$ cat src/rtl/nn_infer_seq_if.sv
// Stream-in / ROM-read / result-out signal bundle for nn_infer_seq.
// slave is the inference block, master is whatever drives and consumes it.
interface nn_infer_seq_if #(
    parameter int N_INPUTS  = 4,
    parameter int N_OUTPUTS = 3
);
    localparam int K  = N_INPUTS * N_OUTPUTS;
    localparam int AW = $clog2(K);
    localparam int PW = $clog2(N_OUTPUTS);

    logic                in_valid;
    logic                in_ready;
    logic signed [15:0]  in_data;
    logic                w_rd_en;
    logic [AW-1:0]       w_addr;
    logic signed [15:0]  w_data;
    logic                out_valid;
    logic                out_ready;
    logic [PW-1:0]       out_pred;
    logic signed [15:0]  out_max;
    logic                busy;

    modport slave (
        input  in_valid, in_data, w_data, out_ready,
        output in_ready, w_rd_en, w_addr, out_valid, out_pred, out_max, busy
    );

    modport master (
        output in_valid, in_data, w_data, out_ready,
        input  in_ready, w_rd_en, w_addr, out_valid, out_pred, out_max, busy
    );
endinterface

$ cat src/rtl/nn_infer_seq.sv
// Sequential dense layer + ReLU + argmax: one MAC per cycle against an external
// synchronous weight ROM, input streamed in, predicted class returned by handshake.
module nn_infer_seq #(
    parameter int N_INPUTS  = 4,
    parameter int N_OUTPUTS = 3
) (
    input logic          clk,
    input logic          rst,
    nn_infer_seq_if.slave bus
);
    localparam int K  = N_INPUTS * N_OUTPUTS;
    localparam int AW = $clog2(K);
    localparam int IW = $clog2(N_INPUTS);
    localparam int PW = $clog2(N_OUTPUTS);
    localparam int KW = $clog2(K + 1);

    typedef enum logic [1:0] {StLoad, StMac, StDone} state_e;

    state_e              state_q, state_d;
    logic signed [15:0]  xbuf_q [N_INPUTS];
    logic [IW-1:0]       idx_q;
    logic [KW-1:0]       k_q;
    logic [IW-1:0]       i_q, ai_q;
    logic [PW-1:0]       j_q, aj_q;
    logic                rd_vld_q;
    logic signed [31:0]  acc_q, acc_d, prod;
    logic signed [15:0]  y, r;
    logic signed [15:0]  run_max_q, run_max_d, max_q;
    logic [PW-1:0]       run_pred_q, run_pred_d, pred_q;

    logic in_fire, last_in, issue, drain;

    assign in_fire = bus.in_valid && (state_q == StLoad) && !rst;
    assign last_in = (idx_q == IW'(N_INPUTS - 1));
    assign issue   = (state_q == StMac) && (k_q < KW'(K));
    assign drain   = (state_q == StMac) && (k_q == KW'(K));

    assign bus.w_addr   = AW'(32'(i_q) * N_OUTPUTS + 32'(j_q));
    assign bus.out_pred = pred_q;
    assign bus.out_max  = max_q;

    // Datapath for the read issued one cycle earlier; w_data is valid now.
    always_comb begin
        prod       = xbuf_q[ai_q] * bus.w_data;
        acc_d      = (ai_q == '0) ? prod : acc_q + prod;
        y          = acc_d[15:0];
        r          = (y > 0) ? y : '0;
        run_max_d  = run_max_q;
        run_pred_d = run_pred_q;
        if (rd_vld_q && (ai_q == IW'(N_INPUTS - 1)) && ((aj_q == '0) || (r > run_max_q))) begin
            run_max_d  = r;
            run_pred_d = aj_q;
        end
    end

    always_comb begin
        state_d       = state_q;
        bus.in_ready  = 1'b0;
        bus.w_rd_en   = 1'b0;
        bus.out_valid = 1'b0;
        bus.busy      = 1'b0;
        unique case (state_q)
            StLoad: begin
                bus.in_ready = !rst;
                if (in_fire && last_in) state_d = StMac;
            end
            StMac: begin
                bus.busy    = 1'b1;
                bus.w_rd_en = issue;
                if (drain) state_d = StDone;
            end
            StDone: begin
                bus.busy      = 1'b1;
                bus.out_valid = 1'b1;
                if (bus.out_ready) state_d = StLoad;
            end
            default: state_d = StLoad;
        endcase
    end

    always_ff @(posedge clk or posedge rst) begin
        if (rst) begin
            state_q    <= StLoad;
            for (int n = 0; n < N_INPUTS; n++) xbuf_q[n] <= '0;
            idx_q      <= '0;
            k_q        <= '0;
            i_q        <= '0;
            j_q        <= '0;
            ai_q       <= '0;
            aj_q       <= '0;
            rd_vld_q   <= 1'b0;
            acc_q      <= '0;
            run_max_q  <= '0;
            run_pred_q <= '0;
            max_q      <= '0;
            pred_q     <= '0;
        end else begin
            state_q <= state_d;
            if (in_fire) begin
                xbuf_q[idx_q] <= bus.in_data;
                idx_q         <= last_in ? '0 : idx_q + IW'(1);
                if (last_in) begin
                    k_q <= '0;
                    i_q <= '0;
                    j_q <= '0;
                end
            end
            // Issue order: j outer, i inner.
            if (issue) begin
                k_q <= k_q + KW'(1);
                if (i_q == IW'(N_INPUTS - 1)) begin
                    i_q <= '0;
                    j_q <= j_q + PW'(1);
                end else begin
                    i_q <= i_q + IW'(1);
                end
            end
            rd_vld_q <= issue;
            ai_q     <= i_q;
            aj_q     <= j_q;
            if (rd_vld_q) acc_q <= acc_d;
            run_max_q  <= run_max_d;
            run_pred_q <= run_pred_d;
            if (drain) begin
                max_q  <= run_max_d;
                pred_q <= run_pred_d;
            end
        end
    end
endmodule
$ cat src/flat_wrapper.sv
// flat-port wrapper written by rule: the top's interface ports become plain ports
module nn_infer_seq_flat 
#(
    parameter int N_INPUTS  = 4,
    parameter int N_OUTPUTS = 3
)
  (clk, rst, bus_in_valid, bus_in_data, bus_w_data, bus_out_ready, bus_in_ready, bus_w_rd_en, bus_w_addr, bus_out_valid, bus_out_pred, bus_out_max, bus_busy);
  nn_infer_seq_if #(.N_INPUTS(N_INPUTS), .N_OUTPUTS(N_OUTPUTS)) bus_i ();
  input logic clk;
  input logic rst;
  input wire logic [$bits(bus_i.in_valid)-1:0] bus_in_valid;
  input wire logic [$bits(bus_i.in_data)-1:0] bus_in_data;
  input wire logic [$bits(bus_i.w_data)-1:0] bus_w_data;
  input wire logic [$bits(bus_i.out_ready)-1:0] bus_out_ready;
  output wire logic [$bits(bus_i.in_ready)-1:0] bus_in_ready;
  output wire logic [$bits(bus_i.w_rd_en)-1:0] bus_w_rd_en;
  output wire logic [$bits(bus_i.w_addr)-1:0] bus_w_addr;
  output wire logic [$bits(bus_i.out_valid)-1:0] bus_out_valid;
  output wire logic [$bits(bus_i.out_pred)-1:0] bus_out_pred;
  output wire logic [$bits(bus_i.out_max)-1:0] bus_out_max;
  output wire logic [$bits(bus_i.busy)-1:0] bus_busy;
  assign bus_i.in_valid = bus_in_valid;
  assign bus_i.in_data = bus_in_data;
  assign bus_i.w_data = bus_w_data;
  assign bus_i.out_ready = bus_out_ready;
  assign bus_in_ready = bus_i.in_ready;
  assign bus_w_rd_en = bus_i.w_rd_en;
  assign bus_w_addr = bus_i.w_addr;
  assign bus_out_valid = bus_i.out_valid;
  assign bus_out_pred = bus_i.out_pred;
  assign bus_out_max = bus_i.out_max;
  assign bus_busy = bus_i.busy;
  nn_infer_seq #(.N_INPUTS(N_INPUTS), .N_OUTPUTS(N_OUTPUTS)) u_core (.clk(clk), .rst(rst), .bus(bus_i));
endmodule
$ cat config.mk
export PLATFORM = ihp-sg13g2
export DESIGN_NAME = nn_infer_seq_flat
export DESIGN_NICKNAME = d
export VERILOG_FILES = /design/src/rtl/nn_infer_seq_if.sv /design/src/rtl/nn_infer_seq.sv /design/src/flat_wrapper.sv
export SDC_FILE = /design/constraint.sdc
export NUM_CORES = 1
export LEC_CHECK = 0
export ABC_AREA = 0
export BUFFER_PORTS_ARGS = -buffer_cell sg13g2_buf_2
export CAP_MARGIN = 0
export CORE_MARGIN = 22
export CORE_UTILIZATION = 29
export CTS_CLUSTER_DIAMETER = 60
export DETAILED_ROUTE_END_ITERATION = 10
export PLACE_DENSITY = 0.4
export SYNTH_ARGS = -nofsm -noshare
export SYNTH_HDL_FRONTEND = slang
export SYNTH_SLANG_ARGS = --single-unit
$ cat constraint.sdc
create_clock -name clk -period 6.4 [get_ports clk]
set_input_delay 0.64 -clock clk [delete_from_list [all_inputs] [get_ports clk]]
set_output_delay 0.64 -clock clk [all_outputs]
set_load 0.005 [all_outputs]
==> results of run 1 <==
-- kinds of logic (layout without fill, tap and decap cells) --
family | Yosys count | after routing | share of synthesized area (%)
simple gates | 706 | 706 | 23.7
xor+xnor | 257 | 257 | 14.5
buf+inv | 276 | 345 | 9.29
flops | 133 | 133 | 25.4
compound gates | 419 | 419 | 16.7
mux | 130 | 130 | 10.5
-- stage by stage --
step	area (um2)	setup TNS, ns	hold WS (ns)	util, %
after floorplan	25700	0	0.191	-
final	27700	0	0.276	31.7
after global placement	25200	0	0.275	28.7
after detailed placement	25200	-0.868	0.277	28.7
after CTS	27500	0	0.282	31.3
after global routing	27700	-0.0232	0.298	31.7
-- synthesized netlist by cell type (all sizes together) (42+ instances only) --
cell type | count | area, um2
xor2 | 61 | 885
o21ai | 162 | 1470
buf | 200 | 1970
a21o | 42 | 533
xnor2 | 196 | 2840
and2 | 62 | 562
nand3 | 66 | 599
a22oi | 80 | 868
dfrbpq | 133 | 6520
a21oi | 107 | 1010
nor2 | 116 | 842
inv | 76 | 414
nand2 | 248 | 1810
mux2 | 114 | 2080
-- final cells by class --
cell class / count / area, um2 / area share, %
clock inverters: 5 / 27.2 / 0.0981
flip-flops and latches: 133 / 6520 / 23.5
inverters: 76 / 414 / 1.49
clock buffers: 49 / 2220 / 8.01
multi-input cells: 1512 / 16800 / 60.6
repair buffers: 215 / 1740 / 6.28
-- per-layer routing --
metal	share of wire, %	wire, um	vias to the layer above	track usage (%)
Metal1	-	-	6775	-
Metal2	50	30100	6017	15.2
Metal3	48	28500	151	11.8
Metal4	1.8	1100	0	0.0765
Metal5	0	0	-	0
-- repair_timing --
action | in CTS | in global routing
hold endpoints to repair | 0 | 0
gates resized for setup | 1 | 7
setup buffers | 4 | 27
endpoints found under the setup margin | 9 | 34
pin swaps | 1 | 17
hold buffers | 0 | 0
-- flip-flops by register name, indices dropped and copies added (netlist names) --
register,count
u_core.acc_q,16
u_core.ai_q,2
u_core.aj_q,2
u_core.bus.out_max,16
u_core.bus.out_pred,2
u_core.i_q,2
u_core.idx_q,2
u_core.j_q,2
u_core.k_q,4
u_core.rd_vld_q,1
u_core.run_max_q,16
u_core.run_pred_q,2
u_core.state_q,2
u_core.xbuf_q,64
-- final timing paths --
path	start	to	slack, ns
min in group asynchronous	rst	u_core.ai_q[1]$_DFF_PP0_	0.73
hold reg to reg	u_core.j_q[0]$_DFF_PP0_	u_core.aj_q[0]$_DFF_PP0_	0.28
max in group asynchronous	rst	u_core.acc_q[13]$_DFFE_PP0P_	4.59
setup / recovery	u_core.ai_q[0]$_DFF_PP0_	u_core.run_max_q[9]$_DFF_PP0_	0.40
setup reg to reg	u_core.ai_q[0]$_DFF_PP0_	u_core.run_max_q[9]$_DFF_PP0_	0.40
hold / removal	u_core.j_q[0]$_DFF_PP0_	u_core.aj_q[0]$_DFF_PP0_	0.28
==> metrics.txt, run 1 <==
# TYPE chip_impl_metric gauge
chip_impl_info{name="result_of_the_run",value="complete, but fails checks"} 1
chip_impl_info{name="violations",value="fanout limit"} 1
chip_impl_metric{name="numCtsBuffers",unit=""} 49
chip_impl_metric{name="hold_viol_final",unit=""} 0
chip_impl_metric{name="worst_hold_path.num_cells",unit=""} 0
chip_impl_metric{name="minimum_clock_period",unit="ns"} 6.00
chip_impl_info{name="worstHoldPathType",value="reg -> reg"} 1
chip_impl_metric{name="syn-mean-instance-area",unit="um2"} 13.4
chip_impl_metric{name="num_vias",unit=""} 12900
chip_impl_metric{name="fanout_violations",unit=""} 1
chip_impl_info{name="synth_ff_type",value="dfrbpq_1"} 1
chip_impl_metric{name="timing_worst_slew_pin_value",unit="ns"} 0.442
chip_impl_metric{name="timing.critical_path.buf_inv",unit=""} 10
chip_impl_metric{name="clkSinkCount",unit=""} 133
chip_impl_metric{name="wl_per_cell",unit="um"} 30.0
chip_impl_metric{name="grt_antenna_before_repair",unit=""} 0
chip_impl_metric{name="largest_net_degree_at_the_start_of_global_routing",unit=""} 17
chip_impl_metric{name="io_buffer_count",unit=""} 61
chip_impl_info{name="tritoncts",value="built"} 1
chip_impl_metric{name="postRouteWirelength",unit="um"} 59700
chip_impl_metric{name="tapcell.inserted",unit=""} 0
chip_impl_metric{name="synth.net_count",unit=""} 1957
chip_impl_metric{name="instances_no_fill",unit=""} 1990
chip_impl_metric{name="clk_pin_slew_worst_paths",unit="ns"} 0.02
chip_impl_metric{name="drt_drc_violations_left",unit=""} 0
chip_impl_metric{name="setup_viol_count_final",unit=""} 0
chip_impl_metric{name="pre_antenna_drt_iters",unit=""} 5
chip_impl_metric{name="final_min_period_over_clock_period",unit="%"} 93.7
chip_impl_info{name="critPathKind",value="reg -> reg"} 1
chip_impl_metric{name="clock_skew",unit="ns"} 0.0246
chip_impl_metric{name="design.die.area",unit="um2"} 117000
chip_impl_metric{name="top_level_ports",unit=""} 62
chip_impl_metric{name="maxSlewViolCount",unit=""} 0
chip_impl_metric{name="clock_tree.buffer_depth",unit=""} 3
chip_impl_info{name="layout.cells.most_common",value="nand2_1"} 1
chip_impl_metric{name="postRouteAntennaNets",unit=""} 0
chip_impl_info{name="ctsRootBufferMaster",value="buf_16"} 1
chip_impl_metric{name="number_of_global_route_vias_before_repair",unit=""} 13200
chip_impl_metric{name="gp_congestion",unit=""} 0.488
chip_impl_metric{name="grt_util_all_layers",unit="%"} 6.68
chip_impl_metric{name="fp.dieH",unit="um"} 342
chip_impl_metric{name="wire_length_of_the_first_global_routing_pass",unit="um"} 90700
chip_impl_metric{name="synthesis.yosys.warnings",unit=""} 1
chip_impl_metric{name="critical_path_required",unit="ns"} 6.59
chip_impl_metric{name="detail_route.vias_per_cell",unit=""} 6.50
chip_impl_metric{name="cts_max_level",unit=""} 5
chip_impl_metric{name="syn_inst",unit=""} 1921
chip_impl_metric{name="dpl.cell_count",unit=""} 1905
chip_impl_metric{name="syn2layout_area_growth",unit="%"} 7.94
chip_impl_metric{name="r2r.worst_path.cells",unit=""} 38
chip_impl_metric{name="maxClockFrequency",unit="MHz"} 167
chip_impl_metric{name="standard_cell_core_area",unit="um2"} 87600
chip_impl_metric{name="setup_slack",unit="ns"} 0.405
chip_impl_metric{name="die_width",unit="um"} 342
chip_impl_metric{name="critPathMaxFanout",unit=""} 8
chip_impl_metric{name="maxCapViolations",unit=""} 0
chip_impl_metric{name="nets",unit=""} 2023
chip_impl_metric{name="antenna_cells_inserted",unit=""} 0
chip_impl_metric{name="detailedRoute.firstIterationViolations",unit=""} 474
chip_impl_metric{name="synth_seq_cells",unit=""} 133
chip_impl_metric{name="synth.cell_area",unit="um2"} 25700
chip_impl_metric{name="dp.final_hpwl",unit="um"} 48900
chip_impl_info{name="critical-path-top-delay-family",value="buffers and inverters"} 1
chip_impl_metric{name="worst_slew_margin_rel",unit="%"} 82.4
chip_impl_metric{name="fillCellCount",unit=""} 5925
chip_impl_info{name="most-common-layout-cells",value="nand2_1, xnor2_1, o21ai_1"} 1
chip_impl_metric{name="ys_types",unit=""} 37
chip_impl_metric{name="worst_ep_arrival_time",unit="ns"} 6.19
chip_impl_metric{name="post-place-ws",unit="ns"} -0.126
chip_impl_info{name="critical_path.most_common_cell",value="xnor2_1"} 1
chip_impl_metric{name="initial_core_utilization",unit="%"} 29.3
chip_impl_metric{name="critical_path_depth",unit=""} 38
chip_impl_metric{name="clkLatencyLatePin",unit="ns"} 0.32
chip_impl_info{name="timing.critical_path.to_type",value="flip-flop"} 1
chip_impl_info{name="start_kind",value="flip-flop"} 1
chip_impl_info{name="crit_path_top_delay_cell",value="dfrbpq_2"} 1
chip_impl_metric{name="grt_overflow",unit=""} 0
chip_impl_metric{name="seq_area_frac_synth",unit="%"} 25.4
chip_impl_metric{name="cpPeakStageDelay",unit="ns"} 0.28
chip_impl_metric{name="num_rows",unit=""} 78
chip_impl_metric{name="layout-drive-gt1-share",unit="%"} 7.94
Power of run 1 is left out: the tool's default activity adds up to more than one toggle a clock period on the data nets, which glitch-free logic cannot reach.
==> run 2: changes to the inputs <==
BUFFER_PORTS_ARGS = unset   (was -buffer_cell sg13g2_buf_2)
DONT_BUFFER_PORTS = 1   (was unset)
PLACE_DENSITY = 0.39   (was 0.4)
==> metrics.txt, run 2 (same netlist as run 1, synthesis figures left out) <==
# TYPE chip_impl_metric gauge
chip_impl_info{name="result_of_the_run",value="complete, but fails checks"} 1
chip_impl_info{name="violations",value="fanout limit"} 1
chip_impl_metric{name="use_metal3",unit="%"} 11.5
chip_impl_metric{name="tapcell.inserted",unit=""} 0
chip_impl_info{name="crit_path_top_delay_cell",value="dfrbpq_1"} 1
chip_impl_metric{name="clkSinkCount",unit=""} 133
chip_impl_metric{name="hold_viol_final",unit=""} 0
chip_impl_metric{name="critical_path_depth",unit=""} 36
chip_impl_metric{name="die_width",unit="um"} 342
chip_impl_metric{name="critPathMaxFanout",unit=""} 8
chip_impl_metric{name="io_buffer_count",unit=""} 0
chip_impl_info{name="critPathKind",value="reg -> reg"} 1
chip_impl_metric{name="maxClockFrequency",unit="MHz"} 169
chip_impl_metric{name="cts_max_level",unit=""} 5
chip_impl_metric{name="minimum_clock_period",unit="ns"} 5.92
chip_impl_metric{name="dp.final_hpwl",unit="um"} 47700
chip_impl_metric{name="num_vias",unit=""} 12700
chip_impl_info{name="tritoncts",value="built"} 1
chip_impl_metric{name="post-route-cell-area",unit="um2"} 27300
chip_impl_metric{name="timing.critical_path.buf_inv",unit=""} 8
chip_impl_metric{name="setup.reg_to_reg.worst_slack",unit="ns"} 0.48
chip_impl_metric{name="number_of_global_route_vias_before_repair",unit=""} 12800
chip_impl_info{name="ctsRootBufferMaster",value="buf_16"} 1
chip_impl_metric{name="grt_overflow",unit=""} 0
chip_impl_metric{name="postRouteAntennaNets",unit=""} 0
chip_impl_metric{name="r2r.worst_path.cells",unit=""} 36
chip_impl_metric{name="grt.metal2_usage",unit="%"} 15.0
chip_impl_info{name="most-common-layout-cells",value="nand2_1, xnor2_1, o21ai_1"} 1
chip_impl_metric{name="maxCapViolations",unit=""} 0
chip_impl_metric{name="final_min_period_over_clock_period",unit="%"} 92.5
chip_impl_metric{name="post-place-ws",unit="ns"} 0.0862
chip_impl_metric{name="fp.dieH",unit="um"} 342
chip_impl_metric{name="layout-drive-gt1-share",unit="%"} 5.64
chip_impl_metric{name="postRouteWirelength",unit="um"} 58500
chip_impl_metric{name="finalHoldWorstSlack",unit="ns"} 0.266
chip_impl_info{name="timing.critical_path.to_type",value="flip-flop"} 1
chip_impl_info{name="timing.critical_path.from",value="u_core.ai_q[1]$_DFF_PP0_"} 1
chip_impl_info{name="start_kind",value="flip-flop"} 1
chip_impl_metric{name="worst_ep_arrival_time",unit="ns"} 6.10
chip_impl_metric{name="fanout_violations",unit=""} 1
chip_impl_metric{name="clock_skew",unit="ns"} 0.0222
chip_impl_metric{name="wire_length_of_the_first_global_routing_pass",unit="um"} 88600
chip_impl_metric{name="dpl-instance-area",unit="um2"} 24500
chip_impl_metric{name="maxSlewViolCount",unit=""} 0
chip_impl_metric{name="design.die.area",unit="um2"} 117000
chip_impl_metric{name="num_rows",unit=""} 78
chip_impl_metric{name="syn2layout_area_growth",unit="%"} 6.23
chip_impl_metric{name="worst_slew_margin_rel",unit="%"} 77.4
chip_impl_metric{name="top_level_ports",unit=""} 62
chip_impl_metric{name="pre_antenna_drt_iters",unit=""} 5
chip_impl_info{name="globalRoute.busiestLayer",value="Metal2"} 1
chip_impl_info{name="worstReg2RegEnd",value="u_core.bus.out_max[10]$_DFFE_PP0P_"} 1
chip_impl_metric{name="cpPeakStageDelay",unit="ns"} 0.29
chip_impl_metric{name="setup_slack",unit="ns"} 0.480
chip_impl_metric{name="grt_util_all_layers",unit="%"} 6.54
chip_impl_metric{name="standard_cell_core_area",unit="um2"} 87600
chip_impl_metric{name="gp_congestion",unit=""} 0.485
chip_impl_metric{name="wl_per_cell",unit="um"} 30.3
chip_impl_metric{name="clk_pin_slew_worst_paths",unit="ns"} 0.02
chip_impl_metric{name="grt_antenna_before_repair",unit=""} 0
chip_impl_metric{name="numCtsBuffers",unit=""} 49
chip_impl_metric{name="largest_register_ff_count",unit=""} 64
chip_impl_info{name="largest_register",value="u_core.xbuf_q"} 1
chip_impl_metric{name="timing_worst_slew_pin_value",unit="ns"} 0.567
chip_impl_metric{name="clkLatencyLatePin",unit="ns"} 0.31
chip_impl_metric{name="clock_tree.buffer_depth",unit=""} 3
chip_impl_metric{name="antenna_cells_inserted",unit=""} 0
chip_impl_metric{name="largest_net_degree_at_the_start_of_global_routing",unit=""} 36
chip_impl_info{name="start_of_the_worst_register_to_register_path",value="u_core.ai_q[1]$_DFF_PP0_"} 1
chip_impl_metric{name="critical_path_required",unit="ns"} 6.58
chip_impl_metric{name="grtUsagemetal4",unit="%"} 0.00728
chip_impl_info{name="critPathCapture",value="u_core.bus.out_max[10]$_DFFE_PP0P_"} 1
chip_impl_metric{name="nets",unit=""} 1964
chip_impl_info{name="worstHoldPathType",value="reg -> reg"} 1
chip_impl_info{name="layout.cells.most_common",value="nand2_1"} 1
chip_impl_metric{name="setup_viol_count_final",unit=""} 0
chip_impl_metric{name="hold_buffers",unit=""} 0
chip_impl_metric{name="detail_route.vias_per_cell",unit=""} 6.60
chip_impl_metric{name="initial_core_utilization",unit="%"} 29.3
chip_impl_metric{name="finalSetupTns",unit="ns"} 0
chip_impl_info{name="critical-path-top-delay-family",value="compound AO/OA/AOI/OAI gates"} 1
chip_impl_metric{name="detailedRoute.firstIterationViolations",unit=""} 492
chip_impl_metric{name="drt_drc_violations_left",unit=""} 0
## run 2: cell types whose count changed in the layout (fill, tap and decap cells not counted), sizes merged
cell | previous run | this run
buf | 264 | 205
## run 2: worst min-delay path by stage
stage                                         start                        to  slack, ns  cells after the start
after CTS                 u_core.i_q[0]$_DFFE_PP0P_  u_core.ai_q[0]$_DFF_PP0_       0.26                      0
after global routing      u_core.i_q[0]$_DFFE_PP0P_  u_core.ai_q[0]$_DFF_PP0_       0.26                      0
final                     u_core.i_q[0]$_DFFE_PP0P_  u_core.ai_q[0]$_DFF_PP0_       0.27                      0
after floorplan           u_core.i_q[0]$_DFFE_PP0P_  u_core.ai_q[0]$_DFF_PP0_       0.19                      0
after detailed placement  u_core.i_q[0]$_DFFE_PP0P_  u_core.ai_q[0]$_DFF_PP0_       0.26                      0
after global placement    u_core.i_q[0]$_DFFE_PP0P_  u_core.ai_q[0]$_DFF_PP0_       0.26                      0
## run 2: layout make-up
class,instances,area (um2)
inverters,76,414
clock buffers,49,2220
repair buffers,156,1290
fillers,5920,60300
multi-input cells,1512,16800
flip-flops and latches,133,6520
clock inverters,5,27.2
## run 2: per-layer routing
layer   vias up  wire, um
Metal1     6664         -
Metal2     5855     29700
Metal3      213     27700
Metal4        4      1110
Metal5        -        61
## run 2: what timing repair did
action                     in CTS  in global routing
setup buffers                   0                 59
setup endpoints to repair       0                 36
gates resized for setup         0                 13
## run 2: through the flow
step	cells	utilization [%]
finish	1931	31.2
global route	1931	31.2
CTS	1872	30.5
detailed placement	1818	28.0
global placement	1818	28.0
floorplan	1921	-
## run 2: worst register-to-register path: cells and delay by family, from the launching register on
kind | cells | stage delay [ns]
xor gates and xnor gates | 6 | 0.90
muxes | 3 | 0.62
and+or+nand+nor | 6 | 0.90
AOI/OAI and AO/OA | 13 | 1.84
buffers and inverters | 8 | 1.26
DFF | 1 | 0.29
Power of run 2 is left out for the same reason.
==> run 3: changes to the inputs <==
ABC_AREA = 1   (was 0)
==> metrics.txt, run 3 <==
# TYPE chip_impl_metric gauge
chip_impl_metric{name="tapcell.inserted",unit=""} 0
chip_impl_metric{name="antenna_cells_inserted",unit=""} 0
chip_impl_metric{name="initial_core_utilization",unit="%"} 29.5
chip_impl_metric{name="syn_inst",unit=""} 1857
chip_impl_metric{name="fillCellCount",unit=""} 5238
chip_impl_info{name="netlist_top_cells_count",value="nand2_1, inv_1, nand3_1, nor2_1, xnor2_1"} 1
chip_impl_metric{name="wl_per_cell",unit="um"} 24.0
chip_impl_info{name="rsz0062_at_grt",value="false"} 1
chip_impl_info{name="timing.critical_path.to_type",value="flip-flop"} 1
chip_impl_metric{name="clk_pin_slew_worst_paths",unit="ns"} 0.02
chip_impl_metric{name="worst_slew_margin_rel",unit="%"} 88.8
chip_impl_metric{name="synth.cell_area",unit="um2"} 22100
chip_impl_info{name="critical_path.most_common_cell",value="nand2_2"} 1
chip_impl_metric{name="grt_antenna_before_repair",unit=""} 1
chip_impl_info{name="critPathKind",value="reg -> reg"} 1
chip_impl_info{name="ys_top_cells_by_area",value="dfrbpq_1, nand2_1, xnor2_1, nand3_1, nor2_1"} 1
chip_impl_metric{name="detailedRoute.firstIterationViolations",unit=""} 279
chip_impl_metric{name="fanout_violations",unit=""} 1
chip_impl_metric{name="hold_viol_final",unit=""} 0
chip_impl_metric{name="syn2layout_area_growth",unit="%"} 5.63
chip_impl_metric{name="standard_cell_core_area",unit="um2"} 75100
chip_impl_metric{name="dp.final_hpwl",unit="um"} 38500
chip_impl_metric{name="ys_types",unit=""} 35
chip_impl_info{name="start_of_the_worst_register_to_register_path",value="u_core.ai_q[0]$_DFF_PP0_"} 1
chip_impl_metric{name="largest_register_ff_count",unit=""} 64
chip_impl_metric{name="fp.dieH",unit="um"} 320
chip_impl_metric{name="setup.reg_to_reg.worst_slack",unit="ns"} 0.66
chip_impl_metric{name="syn-mean-instance-area",unit="um2"} 11.9
chip_impl_metric{name="seqCellArea",unit="um2"} 6520
chip_impl_metric{name="clkSinkCount",unit=""} 133
chip_impl_metric{name="postRouteWirelength",unit="um"} 46200
chip_impl_metric{name="pre_antenna_drt_iters",unit=""} 4
chip_impl_metric{name="multi_input_gate_area",unit="um2"} 13400
chip_impl_info{name="start_kind",value="flip-flop"} 1
chip_impl_info{name="crit_path_top_delay_cell",value="dfrbpq_1"} 1
chip_impl_metric{name="number_of_global_route_vias_before_repair",unit=""} 11500
chip_impl_metric{name="wire_length_of_the_first_global_routing_pass",unit="um"} 72800
chip_impl_metric{name="top_level_ports",unit=""} 62
chip_impl_metric{name="cts_max_level",unit=""} 5
chip_impl_metric{name="critPathMaxFanout",unit=""} 8
chip_impl_metric{name="clock_skew",unit="ns"} 0.0226
chip_impl_info{name="result_of_the_run",value="complete, but fails checks"} 1
chip_impl_metric{name="synthesis.yosys.warnings",unit=""} 1
chip_impl_metric{name="nets",unit=""} 1959
chip_impl_info{name="violations",value="fanout limit"} 1
chip_impl_metric{name="post-route-cell-area",unit="um2"} 23400
chip_impl_info{name="most-common-layout-cells",value="nand2_1, inv_1, nand3_1"} 1
chip_impl_metric{name="maxCapViolations",unit=""} 0
chip_impl_metric{name="grt_util_all_layers",unit="%"} 6.02
chip_impl_metric{name="grt_overflow",unit=""} 0
chip_impl_metric{name="postRouteAntennaNets",unit=""} 0
chip_impl_metric{name="clock_tree.buffer_depth",unit=""} 3
chip_impl_metric{name="num_vias",unit=""} 11000
chip_impl_info{name="min_from",value="u_core.j_q[1]$_DFF_PP0_"} 1
chip_impl_metric{name="minimum_clock_period",unit="ns"} 5.74
chip_impl_metric{name="final_min_period_over_clock_period",unit="%"} 89.7
chip_impl_metric{name="num_rows",unit=""} 72
chip_impl_info{name="tritoncts",value="built"} 1
chip_impl_metric{name="worst_ep_arrival_time",unit="ns"} 6.01
chip_impl_metric{name="finalSetupTns",unit="ns"} 0
chip_impl_metric{name="drt_drc_violations_left",unit=""} 0
chip_impl_metric{name="cpPeakStageDelay",unit="ns"} 0.26
chip_impl_metric{name="dpl.cell_count",unit=""} 1870
chip_impl_metric{name="hold_buffers",unit=""} 0
chip_impl_metric{name="io_buffer_count",unit=""} 0
chip_impl_metric{name="clkLatencyLatePin",unit="ns"} 0.40
chip_impl_info{name="worstHoldPathType",value="reg -> reg"} 1
chip_impl_metric{name="post-synth-top-area-fraction",unit="%"} 29.4
chip_impl_metric{name="r2r.worst_path.cells",unit=""} 52
chip_impl_info{name="ctsRootBufferMaster",value="buf_8"} 1
chip_impl_metric{name="design.die.area",unit="um2"} 103000
chip_impl_metric{name="detail_route.vias_per_cell",unit=""} 5.70
chip_impl_metric{name="layout-drive-gt1-share",unit="%"} 9.55
chip_impl_metric{name="critical_path_required",unit="ns"} 6.67
chip_impl_info{name="synth_ff_type",value="dfrbpq_1"} 1
chip_impl_metric{name="die_width",unit="um"} 320
chip_impl_metric{name="maxClockFrequency",unit="MHz"} 174
chip_impl_metric{name="worst_hold_path.num_cells",unit=""} 0
chip_impl_metric{name="numCtsBuffers",unit=""} 49
chip_impl_info{name="synth.most_common_cell",value="nand2_1"} 1
chip_impl_metric{name="gp_congestion",unit=""} 0.478
chip_impl_metric{name="maxSlewViolCount",unit=""} 0
chip_impl_metric{name="synth.net_count",unit=""} 1893
chip_impl_metric{name="synth_seq_cells",unit=""} 133
chip_impl_metric{name="dpl-instance-area",unit="um2"} 21800
chip_impl_metric{name="seq_area_frac_synth",unit="%"} 29.4
chip_impl_metric{name="largest_net_degree_at_the_start_of_global_routing",unit=""} 17
chip_impl_info{name="synth_top_cell_by_area",value="dfrbpq_1"} 1
chip_impl_info{name="worst_hold_endpoint",value="u_core.aj_q[1]$_DFF_PP0_"} 1
chip_impl_info{name="layout.cells.most_common",value="nand2_1"} 1
chip_impl_info{name="largest_register",value="u_core.xbuf_q"} 1
chip_impl_info{name="worstReg2RegEnd",value="u_core.bus.out_max[9]$_DFFE_PP0P_"} 1
chip_impl_metric{name="setup_viol_count_final",unit=""} 0
chip_impl_metric{name="instances_no_fill",unit=""} 1926
chip_impl_metric{name="timing_worst_slew_pin_value",unit="ns"} 0.281
-- run 3: worst max-delay path: cells and delay by family, from the launching register on --
family                 cells  cell delay (ns)
XOR/XNOR                   5             0.83
flip-flops                 1             0.26
buffers and inverters      7             0.89
AO/OA/AOI/OAI              2             0.23
AND/OR/NAND/NOR           38             3.41
-- run 3: metrics by stage --
stage	util (%)	hold WS (ns)	worst slack [ns]
after global routing	31.1	0.224	0.00330
after detailed placement	29.0	0.219	0.431
after floorplan	-	0.191	1.64
final	31.1	0.220	0.662
after CTS	31.1	0.225	0.365
after global placement	29.0	0.217	0.518
-- run 3: timing repair --
action | in CTS | in global routing
endpoints found under the setup margin | 0 | 29
setup buffers | 0 | 2
gates resized for setup | 0 | 8
-- run 3: layout make-up --
class                      count  share of cell area (%)
clock buffer                  49                    6.43
clock inverter                 5                   0.116
inverter                     233                    5.60
multi-input combinational   1417                    57.1
sequential                   133                    27.9
timing repair buffer          89                    2.87
-- run 3: worst max-delay path by stage --
| stage | from | end | slack [ns] | depth (start not counted) |
|---|---|---|---|---|
| 2_1_floorplan | bus_w_data[6] | u_core.bus.out_max[5]$_DFFE_PP0P_ | 1.64 | 53 |
| 3_3_place_gp | u_core.ai_q[0]$_DFF_PP0_ | u_core.bus.out_max[9]$_DFFE_PP0P_ | 0.52 | 47 |
| 3_5_place_dp | u_core.ai_q[0]$_DFF_PP0_ | u_core.bus.out_max[9]$_DFFE_PP0P_ | 0.43 | 48 |
| 4_1_cts | u_core.ai_q[0]$_DFF_PP0_ | u_core.bus.out_max[9]$_DFFE_PP0P_ | 0.37 | 48 |
| 5_1_grt | u_core.ai_q[0]$_DFF_PP0_ | u_core.bus.out_pred[1]$_DFFE_PP0P_ | 0.003 | 52 |
| 6_report | u_core.ai_q[0]$_DFF_PP0_ | u_core.bus.out_max[9]$_DFFE_PP0P_ | 0.66 | 52 |
-- run 3: cell families after synthesis --
kind of cell    after synthesis  synth area share [%]
flops                       133                  29.4
xor+xnor                    200                  13.1
mux                           2                 0.164
buf+inv                     307                  10.3
compound gates              244                  10.5
simple gates                971                  36.4
-- run 3: metal layers --
metal	routed length [um]	share of wire [%]	vias to the layer above	track usage [%]
Metal4	414	0.90	0	0
Metal1	-	-	6060	-
Metal5	0	0	-	0
Metal3	21800	47	72	10.5
Metal2	24000	52	4849	13.9
Power of run 3 is left out for the same reason.
